File: config.mk
export PLATFORM = ihp-sg13g2
export DESIGN_NAME = motorchannelctl
export DESIGN_NICKNAME = d
export VERILOG_FILES = /design/src/rtl/motorchannelctl.sv
export SDC_FILE = /design/constraint.sdc
export NUM_CORES = 1
export LEC_CHECK = 0
export BUFFER_PORTS_ARGS = -buffer_cell sg13g2_buf_2
export CAP_MARGIN = 20
export CORE_MARGIN = 25
export CORE_UTILIZATION = 50
export CTS_BUF_LIST = sg13g2_buf_4 sg13g2_buf_8 sg13g2_buf_16
export DETAILED_ROUTE_END_ITERATION = 8
export PLACE_DENSITY_LB_ADDON = 0.2
export SLEW_MARGIN = 20
export SYNTH_ARGS = -nofsm -noshare
export SYNTH_HDL_FRONTEND = slang
export SYNTH_SLANG_ARGS = --single-unit
File: constraint.sdc
create_clock -name clk -period 3 [get_ports clk]
set_input_delay 0.6 -clock clk [delete_from_list [all_inputs] [get_ports clk]]
set_output_delay 0.6 -clock clk [all_outputs]
set_load 0.01 [all_outputs]
File: src/rtl/motorchannelctl.sv
// Register/control block for one brushed DC motor channel: host register decode,
// duty load strobes, two clock-enable prescalers and the atomic 16-bit tach read.
module motorchannelctl #(
    parameter int unsigned FREEZE_TIMEOUT = 255
) (
    input  logic       clk,
    input  logic       reset,
    input  logic [2:0] address,
    input  logic       wr,
    input  logic       rd,
    input  logic [7:0] wrtdata,
    output logic [7:0] rddata,
    input  logic [7:0] countl,
    input  logic [7:0] counth,
    output logic [7:0] pwmdata,
    output logic       pwmldce,
    output logic       pwmcntce,
    output logic       filterce,
    output logic       freeze,
    output logic       invphase,
    output logic       invertpwm,
    output logic       enablepwm,
    output logic       run
);

    localparam logic [2:0] ADDR_CTRL    = 3'd0;
    localparam logic [2:0] ADDR_DUTY    = 3'd1;
    localparam logic [2:0] ADDR_PWMDIV  = 3'd2;
    localparam logic [2:0] ADDR_FILTDIV = 3'd3;
    localparam logic [2:0] ADDR_TACHL   = 3'd4;
    localparam logic [2:0] ADDR_TACHH   = 3'd5;
    localparam logic [2:0] ADDR_STATUS  = 3'd6;
    localparam logic [15:0] TMO_LOAD    = 16'(FREEZE_TIMEOUT);

    typedef enum logic {
        TACH_LIVE,
        TACH_FROZEN
    } tachstate_t;

    tachstate_t  state;
    tachstate_t  nextstate;
    logic [3:0]  ctrl;
    logic [7:0]  pwmdiv;
    logic [7:0]  filtdiv;
    logic [7:0]  pwmcnt;
    logic [7:0]  filtcnt;
    logic [7:0]  shadow;
    logic [15:0] tmo;
    logic [7:0]  rdvalue;
    logic        rdtachl;
    logic        rdtachh;

    assign rdtachl   = rd && (address == ADDR_TACHL);
    assign rdtachh   = rd && (address == ADDR_TACHH);
    assign freeze    = (state == TACH_FROZEN);
    assign enablepwm = ctrl[0];
    assign run       = ctrl[1];
    assign invertpwm = ctrl[2];
    assign invphase  = ctrl[3];
    assign pwmcntce  = (pwmcnt == 8'd0);
    assign filterce  = (filtcnt == 8'd0);

    always_ff @(posedge clk or posedge reset) begin
        if (reset) begin
            state <= TACH_LIVE;
        end else begin
            state <= nextstate;
        end
    end

    // A TACHL read (re)arms the freeze; TACHH read or timeout expiry releases it.
    always_comb begin
        nextstate = state;
        case (state)
            TACH_LIVE: begin
                if (rdtachl) nextstate = TACH_FROZEN;
            end
            TACH_FROZEN: begin
                if (rdtachl)            nextstate = TACH_FROZEN;
                else if (rdtachh)       nextstate = TACH_LIVE;
                else if (tmo == 16'd1)  nextstate = TACH_LIVE;
            end
            default: nextstate = TACH_LIVE;
        endcase
    end

    always_comb begin
        rdvalue = 8'h00;
        case (address)
            ADDR_CTRL:    rdvalue = {4'h0, ctrl};
            ADDR_DUTY:    rdvalue = pwmdata;
            ADDR_PWMDIV:  rdvalue = pwmdiv;
            ADDR_FILTDIV: rdvalue = filtdiv;
            ADDR_TACHL:   rdvalue = countl;
            ADDR_TACHH:   rdvalue = freeze ? shadow : counth;
            ADDR_STATUS:  rdvalue = {7'h00, freeze};
            default:      rdvalue = 8'h00;
        endcase
    end

    // Read data is taken from pre-edge register values, so a same-cycle write is not visible.
    always_ff @(posedge clk or posedge reset) begin
        if (reset) begin
            rddata  <= 8'h00;
            ctrl    <= 4'h0;
            pwmdata <= 8'h00;
            pwmldce <= 1'b0;
            pwmdiv  <= 8'h00;
            filtdiv <= 8'h00;
        end else begin
            if (rd) rddata <= rdvalue;
            pwmldce <= wr && (address == ADDR_DUTY);
            if (wr) begin
                case (address)
                    ADDR_CTRL:    ctrl    <= wrtdata[3:0];
                    ADDR_DUTY:    pwmdata <= wrtdata;
                    ADDR_PWMDIV:  pwmdiv  <= wrtdata;
                    ADDR_FILTDIV: filtdiv <= wrtdata;
                    default:      ;
                endcase
            end
        end
    end

    // Prescalers: writing a divisor restarts its counter so the next pulse is a full period away.
    always_ff @(posedge clk or posedge reset) begin
        if (reset) begin
            pwmcnt  <= 8'h00;
            filtcnt <= 8'h00;
        end else begin
            if (wr && (address == ADDR_PWMDIV))  pwmcnt <= wrtdata;
            else if (pwmcnt == 8'd0)             pwmcnt <= pwmdiv;
            else                                 pwmcnt <= pwmcnt - 8'd1;

            if (wr && (address == ADDR_FILTDIV)) filtcnt <= wrtdata;
            else if (filtcnt == 8'd0)            filtcnt <= filtdiv;
            else                                 filtcnt <= filtcnt - 8'd1;
        end
    end

    always_ff @(posedge clk or posedge reset) begin
        if (reset) begin
            shadow <= 8'h00;
            tmo    <= 16'd0;
        end else begin
            if (rdtachl) begin
                shadow <= counth;
                tmo    <= TMO_LOAD;
            end else if (freeze && (tmo != 16'd0)) begin
                tmo <= tmo - 16'd1;
            end
        end
    end

endmodule

==> flow_metrics.env, run 1 <==
export IMPL_r2r_start="tmo[5]"
export IMPL_synth_comb_area_leader="simple AND/OR/NAND/NOR gates"
export IMPL_routed_wl_mm=14.6
export IMPL_status="finished with violations"
export IMPL_path_delay_family="simple AND/OR/NAND/NOR gates"
export IMPL_crit_fanout=6
export IMPL_io_buffers=54
export IMPL_end_kind="output pin"
export IMPL_synth_warnings=1
export IMPL_synth_area_leaders="dfrbpq_1 (51%), mux2_1 (13%), o21ai_1 (5.6%), nor2_1 (3.0%), nand2_1 (2.2%)"
export IMPL_synth_nets=442
export IMPL_numCtsBuffers=17
export IMPL_place_ws_ps=1260
export IMPL_power_frac_seq_pct=53.3
export IMPL_worstReg2RegEnd="tmo[13]"
export IMPL_worstPathRequired_ps=2400
export IMPL_period_needed_ps=2170
export IMPL_yosys_register_bits=78
export IMPL_drive_gt1_share_pct=16.6
export IMPL_powerDensity_mw_per_mm2=408
export IMPL_setup_viol=0
export IMPL_nFillCells=748
export IMPL_clock_skew_ps=3.92
export IMPL_num_vias=3150
export IMPL_coreArea_sq_mm=0.0143
export IMPL_cts_buffer_depth=2
export IMPL_slew_headroom_pct=85.2
export IMPL_die_height_microns=172
export IMPL_grt_usage_pct=7.00
export IMPL_die_w_microns=172
export IMPL_power_leakage_nw=407
export IMPL_wl_per_cell_microns=30.0
export IMPL_antenna_found_initial=0
export IMPL_slowest_delay_ps=380
export IMPL_mostFrequentLayoutCell="dfrbpq_1"
export IMPL_arrival_ps=1570
export IMPL_gp_congestion=0.535
export IMPL_setup_tns_ps=0
export IMPL_max_freq_mhz=461
export IMPL_drv_fanout=1
export IMPL_power_switching_mw=0.707
export IMPL_grt_max_degree=17
export IMPL_ant_nets=0
export IMPL_path_buf_inv=2
export IMPL_cp_cell_sequence="nor4_2 -> nand3b_1 -> inv_1 -> buf_2"
export IMPL_p_comb_share_pct=14.1
export IMPL_synth_cells=411
export IMPL_synthXorXnorAreaFrac_pct=0.388
export IMPL_setup_ws_ps=833
export IMPL_critical_path_class="flip-flop to output pin"
export IMPL_crit_slowest_cell="nand3b_1"
export IMPL_grt_pass1_vias=3414
export IMPL_cts_setup_buffers=0
export IMPL_drtIter0Drc=138
export IMPL_layout_common_cells="dfrbpq_1 (78), mux2_1 (55), buf_2 (54), o21ai_1 (46), nor2_1 (31)"
export IMPL_ys_seq_area_share_pct=51.0
export IMPL_failed_checks="max-fanout violations"
export IMPL_drc=0
export IMPL_synth_area_sq_mm=0.00749
export IMPL_synth_distinct_cells=32
export IMPL_r2r_cells=4
export IMPL_clkSlewWorstSetupHoldPaths_ps=40
export IMPL_avgSynthCellArea_sq_um=18.2
export IMPL_hp_start="rddata[6]"
export IMPL_maxSlewViolCount=0
export IMPL_overflow=0
export IMPL_ir_drop_mv=5.79
export IMPL_finalHoldViolations=0
export IMPL_firstDrtPassIters=4
export IMPL_intPower_mw=2.82
export IMPL_via_per_inst=6.45
export IMPL_die_area_sq_mm=0.0297
export IMPL_fin_crit_sh_pct=72.2
export IMPL_taps=0
export IMPL_maxCapViolCount=0
export IMPL_path_depth=4
export IMPL_antenna_cells=0
export IMPL_cts_tree="done"
export IMPL_crit_path_end="pwmcntce"
export IMPL_synth_compound_area_share_pct=10.7
export IMPL_grt_pass1_wl_mm=22.9
export IMPL_postCtsResizedCells=0
export IMPL_clkPwrFrac_pct=32.6
export IMPL_io_pins=55
export IMPL_final_cells=488
export IMPL_initial_core_util_pct=52.4
export IMPL_holdBufCountCts=0
export IMPL_rrSetupSlack_ps=1730
export IMPL_synthMuxAreaShare_pct=13.3
export IMPL_nets=519
export IMPL_rsz0062_at_grt="false"
export IMPL_dp_cells=469
export IMPL_root_buffer="buf_4"
export IMPL_start_kind="flip-flop"
export IMPL_clk_latency_ps=450
export IMPL_yosys_area_share_simple_pct=18.8
export IMPL_crit_path_start="pwmcnt[0]"
export IMPL_finish_utilization_pct=60.5
export IMPL_synth_top_area_share_pct=51.0
export IMPL_hp_class="flip-flop to flip-flop"
export IMPL_syn_to_final_growth_pct=15.5
export IMPL_hpwl_mm=11.5
export IMPL_cts_sink_count=78
export IMPL_yosys_area_top_type="dfrbpq_1"
export IMPL_p_sw_share_pct=20.0
export IMPL_h_tree_depth=4
export IMPL_rows=31
export IMPL_worst_pin_slew_ps=371
per-stage QoR:
stage               hold WS [ps]  power, mW  area (sq um)
floorplan                    276       2.23          7490
global placement             289       2.37          7900
detailed placement           287       2.39          7900
CTS                          300       3.54          8650
global route                 313       3.67          8650
finish                       298       3.53          8650
final cells by class:
class	instances	area (sq um)	area share, %
Inverter	25	136	1.57
Clock buffer	17	740	8.56
Multi-Input combinational cell	282	3230	37.4
Clock inverter	2	10.9	0.126
Sequential cell	78	3820	44.2
Timing Repair Buffer	84	708	8.18
cells in the mapped netlist:
library cell and count:
nand3b_1 8, nand4_1 1, buf_1 2, and3_1 7, dfrbpq_1 78, a21oi_1 13
o21ai_1 46, nor4_2 6, nor3_2 1, nor3_1 8, or3_1 3, buf_2 15
nor2_1 31, nand3_1 12, or2_1 4, or4_1 2, or2_2 1, a221oi_1 11
buf_4 7, nand2b_1 7, mux2_1 55, nor4_1 4, inv_1 25, xnor2_1 2
nor2b_2 1, or4_2 1, a22oi_1 6, a21o_1 3, and2_1 10, nor2b_1 16
buf_8 2, nand2_1 23
per-layer routing:
layer / vias up / track usage, % / wire [microns]
Metal1: 1664 / - / -
Metal2: 1439 / 16.1 / 7430
Metal3: 47 / 12.1 / 6950
Metal4: 0 / 0.276 / 252
Metal5: - / 0 / 0
state kept, by name, summed over array words and instances, names as in the netlist:
signal and cells:
pwmcnt 8, rddata 8, freeze 1, shadow 8
pwmldce 1, pwmdata 8, filtdiv 8, tmo 16
ctrl 4, filtcnt 8, pwmdiv 8
logic make-up after synthesis:
kind of cell | after synthesis
AND/OR/NAND/NOR | 146
AO/OA/AOI/OAI | 79
flip-flops | 78
multiplexers | 55
buffers and inverters | 51
XOR/XNOR | 2
power groups by stage:
stage | clock (mW) | sequential, mW | combinational (mW)
after floorplan | 0 | 1.86 | 0.375
after detailed placement | 0 | 1.89 | 0.497
final | 1.15 | 1.88 | 0.498
after global routing | 1.22 | 1.91 | 0.553
after CTS | 1.16 | 1.88 | 0.502
after global placement | 0 | 1.89 | 0.487
how the worst min path moves through the flow:
stage          cells past startpoint  slack, ps        end
3_5_place_dp                       2        290  rddata[6]
4_1_cts                            2        300  rddata[6]
5_1_grt                            2        310  rddata[6]
2_1_floorplan                      2        280    tmo[15]
3_3_place_gp                       2        290    tmo[15]
6_report                           2        300  rddata[6]
worst min-delay path, cell delays in order, from the launching register on:
cell and delay, ps:
dfrbpq_1 180, nor2_1 60, a21oi_1 30
(Power assumes the default switching activity.)
==> inputs of run 2 (changes only) <==
==> constraint.sdc (replaced) <==
create_clock -name clk -period 2.1 [get_ports clk]
set_input_delay 0.42 -clock clk [delete_from_list [all_inputs] [get_ports clk]]
set_output_delay 0.42 -clock clk [all_outputs]
set_load 0.01 [all_outputs]
==> run 2 against run 1 <==
  * The flow still finishes with violations (max-fanout violations)
  * Final cell count rose by 0.41%
  * Utilization rose by 0.13 points
  * Worst setup slack got worse by 640 ps
  * Sequential share of layout area fell by 0.093 points
  * Cell area rose by 0.21%
  * First-iteration DRC count rose by 12%
  * Critical path depth did not move
  * Non-clock buffer count rose by 2
  * Register-to-register slack got worse by 910 ps
  * Hold slack got worse by 130 ps
==> flow_metrics.env, run 2 (same netlist as run 1, synthesis figures left out) <==
export IMPL_status="finished with violations"
export IMPL_failed_checks="max-fanout violations"
export IMPL_postCtsResizedCells=0
export IMPL_root_buffer="buf_4"
export IMPL_hp_class="input port to flip-flop"
export IMPL_die_height_microns=172
export IMPL_finalHoldViolations=0
export IMPL_overflow=0
export IMPL_p_sw_share_pct=20.1
export IMPL_syn_to_final_growth_pct=15.7
export IMPL_grt_usage_pct=7.12
export IMPL_setup_tns_ps=0
export IMPL_end_kind="output pin"
export IMPL_power_leakage_nw=413
export IMPL_ant_nets=0
export IMPL_nFillCells=722
export IMPL_start_kind="flip-flop"
export IMPL_gp_congestion=0.523
export IMPL_mostFrequentLayoutCell="dfrbpq_1"
export IMPL_taps=0
export IMPL_maxSlewViolCount=0
export IMPL_holdBufCountCts=0
export IMPL_crit_fanout=6
export IMPL_power_switching_mw=1.01
export IMPL_firstDrtPassIters=4
export IMPL_setup_viol=0
export IMPL_worst_pin_slew_ps=335
export IMPL_p_comb_share_pct=14.1
export IMPL_cts_setup_buffers=0
export IMPL_via_per_inst=6.59
export IMPL_power_frac_seq_pct=53.2
export IMPL_drt_metal2_wl_mm=7.44
export IMPL_wl_metal4_microns=244
export IMPL_intPower_mw=4.03
export IMPL_cts_tree="done"
export IMPL_rows=31
export IMPL_hpwl_mm=11.6
export IMPL_clkPwrFrac_pct=32.6
export IMPL_grt_pass1_vias=3432
export IMPL_num_vias=3231
export IMPL_io_pins=55
export IMPL_setup_ws_ps=189
export IMPL_layout_common_cells="dfrbpq_1 (78), buf_2 (56), mux2_1 (55), o21ai_1 (46), nor2_1 (31)"
export IMPL_die_w_microns=172
export IMPL_slew_headroom_pct=86.7
export IMPL_worstPathRequired_ps=1680
export IMPL_drv_fanout=1
export IMPL_cts_buffer_depth=2
export IMPL_max_freq_mhz=523
export IMPL_coreArea_sq_mm=0.0143
export IMPL_largest_register_ffs=16
export IMPL_rsz0062_at_grt="false"
export IMPL_initial_core_util_pct=52.4
export IMPL_wl_per_cell_microns=30.3
export IMPL_period_needed_ps=1910
export IMPL_clkSlewWorstSetupHoldPaths_ps=40
export IMPL_antenna_cells=0
export IMPL_h_tree_depth=4
export IMPL_drive_gt1_share_pct=16.9
export IMPL_maxCapViolCount=0
export IMPL_cts_sink_count=78
export IMPL_clk_latency_ps=460
export IMPL_routed_wl_mm=14.9
export IMPL_drc=0
export IMPL_nets=521
export IMPL_fin_crit_sh_pct=91.0
export IMPL_place_ws_ps=516
export IMPL_numCtsBuffers=17
export IMPL_ir_drop_mv=7.65
export IMPL_critical_path_class="flip-flop to output pin"
export IMPL_arrival_ps=1490
export IMPL_regMostFlops="tmo"
export IMPL_antenna_found_initial=0
export IMPL_die_area_sq_mm=0.0297
export IMPL_grt_max_degree=17
export IMPL_powerDensity_mw_per_mm2=582
export IMPL_clock_skew_ps=3.08
export IMPL_io_buffers=54
export IMPL_grt_pass1_wl_mm=23.2
export IMPL_wl_metal3_mm=7.18
export IMPL_drtIter0Drc=155
-- run 2: power by group through the flow --
stage | logic [mW] | registers [mW] | clock network (mW)
2_1_floorplan | 0.536 | 2.65 | 0
3_3_place_gp | 0.695 | 2.69 | 0
3_5_place_dp | 0.705 | 2.70 | 0
4_1_cts | 0.715 | 2.68 | 1.66
5_1_grt | 0.792 | 2.72 | 1.73
6_report | 0.714 | 2.68 | 1.65
-- run 2: final cells by class --
cell class / instances / area, sq um / share of cell area (%)
clock buffer: 17 / 740 / 8.54
inverter: 25 / 136 / 1.57
clock inverter: 2 / 10.9 / 0.126
timing repair buffer: 86 / 726 / 8.37
multi-input combinational: 282 / 3230 / 37.3
sequential: 78 / 3820 / 44.1
-- run 2: worst paths after layout --
kind	to	depth (start not counted)	from	slack, ps
setup / recovery	pwmcntce	4	pwmcnt[0]	190
hold / removal	shadow[1]	2	counth[1]	160
setup reg to reg	tmo[12]	4	freeze	820
hold reg to reg	rddata[6]	2	rddata[6]	300
max in group asynchronous	tmo[12]	4	reset	1260
min in group asynchronous	filtdiv[5]	2	reset	300
-- run 2: metal layers --
| metal | up-vias | track usage, % | share of wire, % |
|---|---|---|---|
| Metal1 | 1660 | - | - |
| Metal2 | 1520 | 16.9 | 50 |
| Metal3 | 51 | 12.1 | 48 |
| Metal4 | 0 | 0 | 1.6 |
| Metal5 | - | 0 | 0 |
-- run 2: critical path: stages, from the launching register on --
cell      delay (ps)
dfrbpq_1         210
nor4_2           290
nand3b_1         310
inv_1            100
buf_2            110
-- run 2: per-stage QoR --
step           total power [mW]  cell area [sq um]  hold WS, ps  std cells  util, %
6_report                   5.04               8670          165        490     60.7
5_1_grt                    5.24               8670          138        490     60.7
4_1_cts                    5.06               8670          155        490     60.7
3_5_place_dp               3.41               7920          289        471     55.4
3_3_place_gp               3.39               7920          286        471     55.4
2_1_floorplan              3.19               7490          276        411        -
